$ cat config.mk
export PLATFORM = ihp-sg13g2
export DESIGN_NAME = seq_pattern_ctrl
export DESIGN_NICKNAME = d
export VERILOG_FILES = /design/src/rtl/seq_gen_pkg.sv /design/src/rtl/seq_pass_counter.sv /design/src/rtl/seq_pattern_ctrl.sv
export SDC_FILE = /design/constraint.sdc
export NUM_CORES = 1
export LEC_CHECK = 0
export ABC_AREA = 1
export BUFFER_PORTS_ARGS = -buffer_cell sg13g2_buf_2
export CAP_MARGIN = 25
export CORE_MARGIN = 20
export CORE_UTILIZATION = 45
export DETAILED_ROUTE_END_ITERATION = 12
export PLACE_DENSITY = 0.66
export SYNTH_ARGS = -nofsm -noshare
export SYNTH_HDL_FRONTEND = slang
export SYNTH_SLANG_ARGS = --single-unit
export TNS_END_PERCENT = 50
$ cat constraint.sdc
create_clock -name clk -period 1.4 [get_ports clk]
set_input_delay 0.14 -clock clk [delete_from_list [all_inputs] [get_ports clk]]
set_output_delay 0.14 -clock clk [all_outputs]
set_load 0.005 [all_outputs]
$ cat src/rtl/seq_gen_pkg.sv
// Shared types and reset defaults for the serial sequence generator controller.
package seq_gen_pkg;

  typedef enum logic [1:0] {
    IDLE = 2'd0,
    RUN  = 2'd1,
    DONE = 2'd2
  } state_e;

  localparam logic [7:0] DEFAULT_PATTERN = 8'b01011010;
  localparam int         DEFAULT_LEN     = 7;
  localparam int         DEFAULT_REPEAT  = 1;

endpackage

$ cat src/rtl/seq_pass_counter.sv
// Bit-index and pass counters for one pattern playback; idx names the bit shown this cycle.
module seq_pass_counter
  import seq_gen_pkg::*;
#(
  parameter int LEN_W = 3,
  parameter int CNT_W = 8
) (
  input  logic             clk,
  input  logic             rst_n,
  input  logic             load_i,
  input  logic             advance_i,
  input  logic [LEN_W-1:0] len_i,
  input  logic [CNT_W-1:0] repeat_i,
  output logic [LEN_W-1:0] idx_o,
  output logic             last_bit_o,
  output logic             last_pass_o
);

  logic [LEN_W-1:0] idx_q, idx_d;
  logic [CNT_W-1:0] pass_q, pass_d;

  assign idx_o       = idx_q;
  assign last_bit_o  = (idx_q == '0);
  // repeat == 0 means endless, so no pass is ever the last one.
  assign last_pass_o = (repeat_i != '0) && (pass_q == repeat_i - 1'b1);

  always_comb begin
    // NOTE: every always_comb output gets a default first so no latch is inferred.
    idx_d  = idx_q;
    pass_d = pass_q;
    if (load_i) begin
      idx_d  = len_i;
      pass_d = '0;
    end else if (advance_i) begin
      if (!last_bit_o) begin
        idx_d = idx_q - 1'b1;
      end else if (!last_pass_o) begin
        idx_d = len_i;
        if (repeat_i != '0) pass_d = pass_q + 1'b1;
      end
    end
  end

  // NOTE: sequential state uses non-blocking assignments so all flops update together.
  always_ff @(posedge clk or negedge rst_n) begin
    if (!rst_n) begin
      idx_q  <= '0;
      pass_q <= '0;
    end else begin
      idx_q  <= idx_d;
      pass_q <= pass_d;
    end
  end

endmodule

$ cat src/rtl/seq_pattern_ctrl.sv
// Programmable pattern player: holds config, runs the IDLE/RUN/DONE FSM and
// drives registered serial outputs MSB-first for the configured number of passes.
module seq_pattern_ctrl
  import seq_gen_pkg::*;
#(
  parameter int PAT_W = 8,
  parameter int CNT_W = 8
) (
  input  logic                     clk,
  input  logic                     rst_n,
  input  logic                     cfg_we,
  input  logic [PAT_W-1:0]         cfg_pattern,
  input  logic [$clog2(PAT_W)-1:0] cfg_len,
  input  logic [CNT_W-1:0]         cfg_repeat,
  input  logic                     start,
  input  logic                     stop,
  output logic                     dout,
  output logic                     dout_valid,
  output logic                     busy,
  output logic                     done
);

  localparam int               LEN_W   = $clog2(PAT_W);
  localparam logic [LEN_W-1:0] LEN_MAX = LEN_W'(PAT_W - 1);

  state_e           state_q, state_d;
  logic [PAT_W-1:0] pattern_q;
  logic [LEN_W-1:0] len_q;
  logic [CNT_W-1:0] repeat_q;
  logic             dout_q, dout_d;
  logic             valid_q, valid_d;
  logic             busy_q, done_q;

  logic             cfg_take;
  logic [LEN_W-1:0] cfg_len_clamped;
  logic [PAT_W-1:0] pattern_eff;
  logic [LEN_W-1:0] len_eff;
  logic             load, advance;
  logic [LEN_W-1:0] idx, idx_dec;
  logic             last_bit, last_pass;

  // A write in the start cycle must feed that run, so the counter and first
  // bit see the incoming config rather than the registers.
  assign cfg_take        = (state_q == IDLE) && cfg_we;
  assign cfg_len_clamped = (cfg_len > LEN_MAX) ? LEN_MAX : cfg_len;
  assign pattern_eff     = cfg_take ? cfg_pattern : pattern_q;
  assign len_eff         = cfg_take ? cfg_len_clamped : len_q;
  assign idx_dec         = idx - 1'b1;

  seq_pass_counter #(
    .LEN_W (LEN_W),
    .CNT_W (CNT_W)
  ) u_pass_counter (
    .clk         (clk),
    .rst_n       (rst_n),
    .load_i      (load),
    .advance_i   (advance),
    .len_i       (len_eff),
    .repeat_i    (repeat_q),
    .idx_o       (idx),
    .last_bit_o  (last_bit),
    .last_pass_o (last_pass)
  );

  always_comb begin
    state_d = state_q;
    load    = 1'b0;
    advance = 1'b0;
    dout_d  = 1'b0;
    valid_d = 1'b0;
    unique case (state_q)
      IDLE: begin
        if (start && !stop) begin
          state_d = RUN;
          load    = 1'b1;
          dout_d  = pattern_eff[len_eff];
          valid_d = 1'b1;
        end
      end
      RUN: begin
        if (stop) begin
          state_d = IDLE;
        end else begin
          advance = 1'b1;
          if (!last_bit) begin
            dout_d  = pattern_q[idx_dec];
            valid_d = 1'b1;
          end else if (!last_pass) begin
            dout_d  = pattern_q[len_q];
            valid_d = 1'b1;
          end else begin
            state_d = DONE;
          end
        end
      end
      DONE:    state_d = IDLE;
      default: state_d = IDLE;
    endcase
  end

  always_ff @(posedge clk or negedge rst_n) begin
    if (!rst_n) begin
      state_q   <= IDLE;
      pattern_q <= PAT_W'(DEFAULT_PATTERN);
      len_q     <= LEN_W'(DEFAULT_LEN);
      repeat_q  <= CNT_W'(DEFAULT_REPEAT);
      dout_q    <= 1'b0;
      valid_q   <= 1'b0;
      busy_q    <= 1'b0;
      done_q    <= 1'b0;
    end else begin
      state_q <= state_d;
      if (cfg_take) begin
        pattern_q <= cfg_pattern;
        len_q     <= cfg_len_clamped;
        repeat_q  <= cfg_repeat;
      end
      dout_q  <= dout_d;
      valid_q <= valid_d;
      busy_q  <= (state_d == RUN);
      done_q  <= (state_d == DONE);
    end
  end

  assign dout       = dout_q;
  assign dout_valid = valid_q;
  assign busy       = busy_q;
  assign done       = done_q;

endmodule

==> results of run 1 <==
==> critical path, stage by stage, from the launching register on <==
cell	delay (ps)
dfrbpq_2	210
inv_4	30
nand2_2	50
nor3_2	120
nand3_1	150
buf_2	130
nand2_1	40
nand3_1	60
nand2_1	60
nor2_2	50
nand2_2	40
nand2_2	100
buf_2	110
nor2b_2	60
nor2_1	40
nor2_1	50
==> per-layer routing <==
layer	GRT usage (%)	vias to the layer above	part of all wire (%)	wire length [µm]
Metal4	0	0	2.0	136
Metal3	9.09	28	40	2740
Metal2	16.2	807	58	3910
Metal5	0	-	0	0
Metal1	-	1052	-	-
==> final cells by class <==
type                       instances  area share (%)
clock inverter                     7           0.889
inverter                          38            5.08
multi-input combinational        190            39.0
timing repair buffer              71            14.1
sequential                        33            37.9
clock buffer                       9            3.05
==> power breakdown <==
group          switching (mW)  internal (mW)
clock                   0.243          0.250
sequential             0.0902           1.46
combinational           0.339          0.250
total                   0.672           1.96
==> metrics by stage <==
stage / setup WS, ps / power, mW / area [µm²]
after detailed placement: -27.8 / 2.10 / 3950
after CTS: -23.0 / 2.61 / 4170
after global placement: 8.62 / 2.09 / 3950
final: -14.9 / 2.64 / 4280
after floorplan: 159 / 1.91 / 3500
after global routing: -131 / 2.79 / 4280
==> cell families (layout without fill, tap and decap cells) <==
| group | count (synthesis) | in the layout | share of synthesized area [%] |
|---|---|---|---|
| DFF | 33 | 33 | 46.1 |
| xor gates and xnor gates | 2 | 2 | 0.829 |
| and+or+nand+nor | 136 | 136 | 31.4 |
| buffers and inverters | 45 | 125 | 7.72 |
| AOI/OAI and AO/OA | 52 | 52 | 13.9 |
==> repair_timing <==
action,in CTS,in global routing
hold buffers,0,0
pin swaps,10,15
setup endpoints to repair,9,14
setup buffers,6,8
gates resized for setup,4,21
==> cell usage after synthesis (all sizes together) <==
master,n
nor2,41
nand2,57
nor3,2
buf,7
inv,38
nand2b,4
nor2b,1
dfrbpq,33
xnor2,1
a21o,3
xor2,1
nand4,4
or2,1
o21ai,25
a22oi,3
a21oi,21
nand3b,2
nand3,24
==> worst min path at each step <==
stage,from,end,slack [ps],cells past startpoint
final,cfg_repeat[0],repeat_q[0]$_DFFE_PN1P_,50,2
after CTS,cfg_repeat[0],repeat_q[0]$_DFFE_PN1P_,40,2
after global placement,u_pass_counter.pass_q[2]$_DFFE_PN0P_,u_pass_counter.pass_q[2]$_DFFE_PN0P_,290,2
after global routing,cfg_repeat[0],repeat_q[0]$_DFFE_PN1P_,30,2
after floorplan,cfg_repeat[0],repeat_q[0]$_DFFE_PN1P_,220,1
after detailed placement,cfg_repeat[0],repeat_q[0]$_DFFE_PN1P_,290,2
==> state kept, by name (all words and copies together) (netlist names) <==
| signal | count |
|---|---|
| len_q | 3 |
| u_pass_counter.idx_o | 3 |
| u_pass_counter.pass_q | 8 |
| done | 1 |
| pattern_q | 8 |
| repeat_q | 8 |
| dout | 1 |
| dout_valid | 1 |
==> metrics.txt, run 1 <==
first-pass GRT wire length=11.1 mm; syn_area_per_cell=roughly 13 µm²; max cap viols=0; Worst Path Required=about 1500 ps; GRT Total Usage=between 6 and 7%; CTS tree=built; clock buffer depth=2; Layout Cells excl Fill=between 300 and 400; DR iter-0 viols=85; DRT Wirelength=a little under 7 mm; vias per inst=between 5 and 6; Initial Utilization=48.0%; clock-pin slew on the worst setup and hold paths=40 ps; Worst Reg-to-Reg Cells=15; Fill cells=approximately 450; Pwr per Cell Area=roughly 620 nW/µm²; vias in the first global route=slightly below 2,000; fmax=~710 MHz; Post-Synthesis Cells=about 270; Yosys warning count=1; Max FO, Critical Path=5; register area=about 1600 µm²; CTS Sinks=33; R2R Setup Slk=-10 ps; DIE AREA=16,400 µm²; synth top area cells=dfrbpq_1 46%, nand2_1 11%, nor2_1 8.3%; WL per Instance=about 19 µm; # setup viols final=1; LEAKAGE=203 nW; final hold vios=0; antenna-violating nets left=0; Max Slew Vio Count=0; crit path capture=u_pass_counter.pass_q[1]$_DFFE_PN0P_; drc violations=0; area of the multi-input gates=between 1500 and 2000 µm²; unrepaired setup endpoints after global routing=yes; post-synthesis sequential area ratio=46.1%; area leader, netlist=dfrbpq_1; Placer Congestion=around 0.49; largest net degree at the start of global routing=9; IO Pins=28; Die Span Y=around 130 µm; Inst Count DP=320; slew margin rel.=between 90% and 100%; outcome=finished with violations; HPWL after DPL=slightly above 5 mm; Period Utilization, post-route=101%; DRT Pass-1 Iters=4; r2r startpoint=repeat_q[1]$_DFFE_PN0P_; CP Class=reg -> reg; max-fanout violation count=0; Core Area=~7300 µm²; Port Buffers=27; PnR worst setup slack=-14.9 ps; number of synthesized register bits=33; Post-Syn Nets=between 200 and 300; Root Buffer=buf_4; WP data arrival=about 1500 ps; Fin Clk Skew=roughly 4.2 ps; Yosys cell types=23; setup TNS=-14.9 ps; R2R Path End=u_pass_counter.pass_q[1]$_DFFE_PN0P_; Startpoint Class=flop; CTS Buf Count=9; fin util=58.6%; Synth top area share=between 40 and 50%; Die W=roughly 130 µm; CP Launch Point=repeat_q[1]$_DFFE_PN0P_; crit end category=flop; Hold Path Class=in -> reg; worst vdd ir=between 3 and 4 mV; GRT overflow=0; Clock Latency Late Sink=around 230 ps; share of cells above drive strength 1=22.4%; cell area after synthesis=between 3000 and 4000 µm²; initial antenna violation count=0; failing checks=setup timing; Final Hold Slack=51.8 ps; most frequent cells in the layout=43 x inv_1, 43 x nand2_1, 40 x buf_2; Final nets=approximately 370; area grow syn2layout=22.3%; tapcell count=0; std cell rows=22; Worst-Margin Slew=about 240 ps; H-tree depth=3; DR vias=1,887; Tmin final=around 1400 ps; total inserted antenna cells=0
Note: power is estimated with default switching activity, not from simulation.
==> run 2, diff against run 1 <==
==> constraint.sdc (replaced) <==
create_clock -name clk -period 1.4 [get_ports clk]
set_input_delay 0.07 -clock clk [delete_from_list [all_inputs] [get_ports clk]]
set_output_delay 0.07 -clock clk [all_outputs]
set_load 0.005 [all_outputs]
==> run 2 against run 1 <==
The run still ends with setup timing unresolved. Routed wire length increased by 0.22%. Sequential share of layout area decreased by 0.49 points. Count of clock-buffer cells in the layout unchanged. Clock skew is essentially flat. Utilization grew 0.70 points. Critical path depth up 1. Sequential cell count stayed put. Combinational power fell by 3%. Total power shrank 0.45%. Largest cell class unchanged. Highest routed layer unchanged.
==> metrics.txt, run 2 (synthesis results as in run 1) <==
crit end category=flop; Tmin final=1450 ps (+34.7 ps); fin util=59.3% (+0.70 points); std cell rows=22 (unchanged); Initial Utilization=48.0% (unchanged); drc violations=0 (unchanged); Layout Cells excl Fill=353 (+1.4%); Final nets=372 (+1.4%); area of the multi-input gates=1660 µm² (-0.65%); overall power=2.62 mW (-0.45%); most frequent cells in the layout=47 x nand2_1, 43 x inv_1, 37 x buf_1; Period Utilization, post-route=104% (+2.5 points); biggest regs=pattern_q (8), repeat_q (8), u_pass_counter.pass_q (8); total inserted antenna cells=0 (unchanged); WP data arrival=1560 ps (+40 ps); CTS Sinks=33 (unchanged); Max Slew Vio Count=0 (unchanged); commonest non-fill, non-tap cell in the layout=nand2_1; setup TNS=-147 ps (-132 ps); fin area=4330 µm² (+1.2%); clock buffer depth=2 (unchanged); Root Buffer=buf_4; HPWL after DPL=5.18 mm (+0.88%); DR iter-0 viols=86 (+1.2%); CP Class=reg -> reg; Inst Count DP=320 (unchanged); Die Span Y=128 µm (unchanged); Hold Path Class=in -> reg; GRT Total Usage=6.17% (+0.069 points); DRT Metal2 WL=4.02 mm (+2.8%); outcome=finished with violations; Max FO, Critical Path=5 (unchanged); Worst-Margin Slew=233 ps (-4.62 ps); Metal3 Wirelength=2.58 mm (-5.9%); Port Buffers=27 (unchanged); Startpoint Class=flop; H-tree depth=3 (unchanged); LEAKAGE=200 nW (-1.3%); Post-Place Cell Area=3950 µm² (unchanged); CTS tree=built; fmax=690 MHz (-2.4%); DR vias=1,910 (+1.2%); IO Pins=28 (unchanged); Die W=128 µm (unchanged); # setup viols final=8 (+7); Slowest cell on crit path=dfrbpq_2; unrepaired setup endpoints after global routing=yes; CTS Buf Count=9 (unchanged); Worst path max stage delay=200 ps (about the same); antenna-violating nets left=0 (unchanged); GRT overflow=0 (unchanged); Worst Path Required=1510 ps (about the same); Fin Clk Skew=4.39 ps (+0.178 ps); clock-pin slew on the worst setup and hold paths=40 ps (about the same); Core Area=7300 µm² (unchanged); DRT Wirelength=6.79 mm (+0.22%); DRT Pass-1 Iters=4 (unchanged); share of cells above drive strength 1=19.0% (-3.4 points); PnR worst setup slack=-49.6 ps (-34.7 ps); Clock Latency Late Sink=230 ps (about the same); slew margin rel.=90.7% (+0.18 points); crit path cell chain=inv_4, nand2_2, nor3_2, nand3_1, buf_2, buf_1, nand3_1, nand2_2, nand2_2, nor2_2, nand2_2, nand2_2, buf_2, nor2b_2, nor2_2, nor2_1; Placer Congestion=0.501 (+1.4%); first-pass GRT wire length=11.2 mm (+0.59%); area grow syn2layout=23.7%; tapcell count=0 (unchanged); cell mode on critical path=nand2_2; max-fanout violation count=0 (unchanged); Pwr per Cell Area=605 nW/µm² (-1.6%); routed wl Metal4=201 µm (+48%); final hold vios=0 (unchanged); largest net degree at the start of global routing=9 (unchanged); vias per inst=5.41 (-0.21%); max cap viols=0 (unchanged); WL per Instance=19.2 µm (-1.2%); DIE AREA=16,400 µm² (unchanged); failing checks=setup timing; top sig layer=Metal4; worst vdd ir=4.74 mV (+34%); initial antenna violation count=0 (unchanged); register area=1620 µm² (-0.11%); vias in the first global route=1,895 (-3.1%); Fill cells=444 (-0.45%)
run 2: timing repair:
item	in CTS	in global routing
setup endpoints to repair	10	14
pin swaps	4	14
hold buffers	2	2
gates resized for setup	6	10
setup buffers	7	7
hold endpoints to repair	2	2
run 2: worst paths after layout:
kind,end,slack [ps],depth (start not counted),startpoint
min in group asynchronous,pattern_q[4]$_DFF_PN1_,90,1,rst_n
worst max-delay path,u_pass_counter.pass_q[1]$_DFFE_PN0P_,-50,16,repeat_q[1]$_DFFE_PN0P_
worst min register to register,u_pass_counter.pass_q[6]$_DFFE_PN0P_,300,2,u_pass_counter.pass_q[6]$_DFFE_PN0P_
worst min-delay path,pattern_q[1]$_DFF_PN1_,20,2,cfg_pattern[1]
max in group asynchronous,repeat_q[3]$_DFFE_PN0P_,900,3,rst_n
worst max register to register,u_pass_counter.pass_q[1]$_DFFE_PN0P_,-50,16,repeat_q[1]$_DFFE_PN0P_
run 2: report_power, final:
group | internal, mW | switching [mW] | total [mW]
registers | 1.46 | 0.0890 | 1.55
clock network | 0.250 | 0.249 | 0.500
logic | 0.247 | 0.327 | 0.574
total | 1.96 | 0.666 | 2.62
run 2: layout make-up:
| type | count | area share (%) |
|---|---|---|
| clock inverters | 7 | 0.879 |
| multi-input cells | 190 | 38.3 |
| flip-flops and latches | 33 | 37.4 |
| clock buffers | 9 | 3.01 |
| repair buffers | 76 | 15.4 |
| inverters | 38 | 5.02 |
run 2: per-stage QoR:
step | setup slack (ps) | hold slack (ps)
after floorplan | 159 | 152
after global placement | 5.79 | 222
after detailed placement | -19.3 | 228
after CTS | 0.542 | 2.57
after global routing | -148 | 4.88
final | -49.6 | 15.9
run 2: routing by layer:
layer   global-route usage, %  vias up
Metal5                      0        -
Metal4                      0        0
Metal3                   9.13       36
Metal2                   16.5      819
Metal1                      -     1055
run 2: critical path: cells and delay by family, from the launching register on:
family	cells	cell delay, ps
buf+inv	4	330
flops	1	200
simple gates	12	800
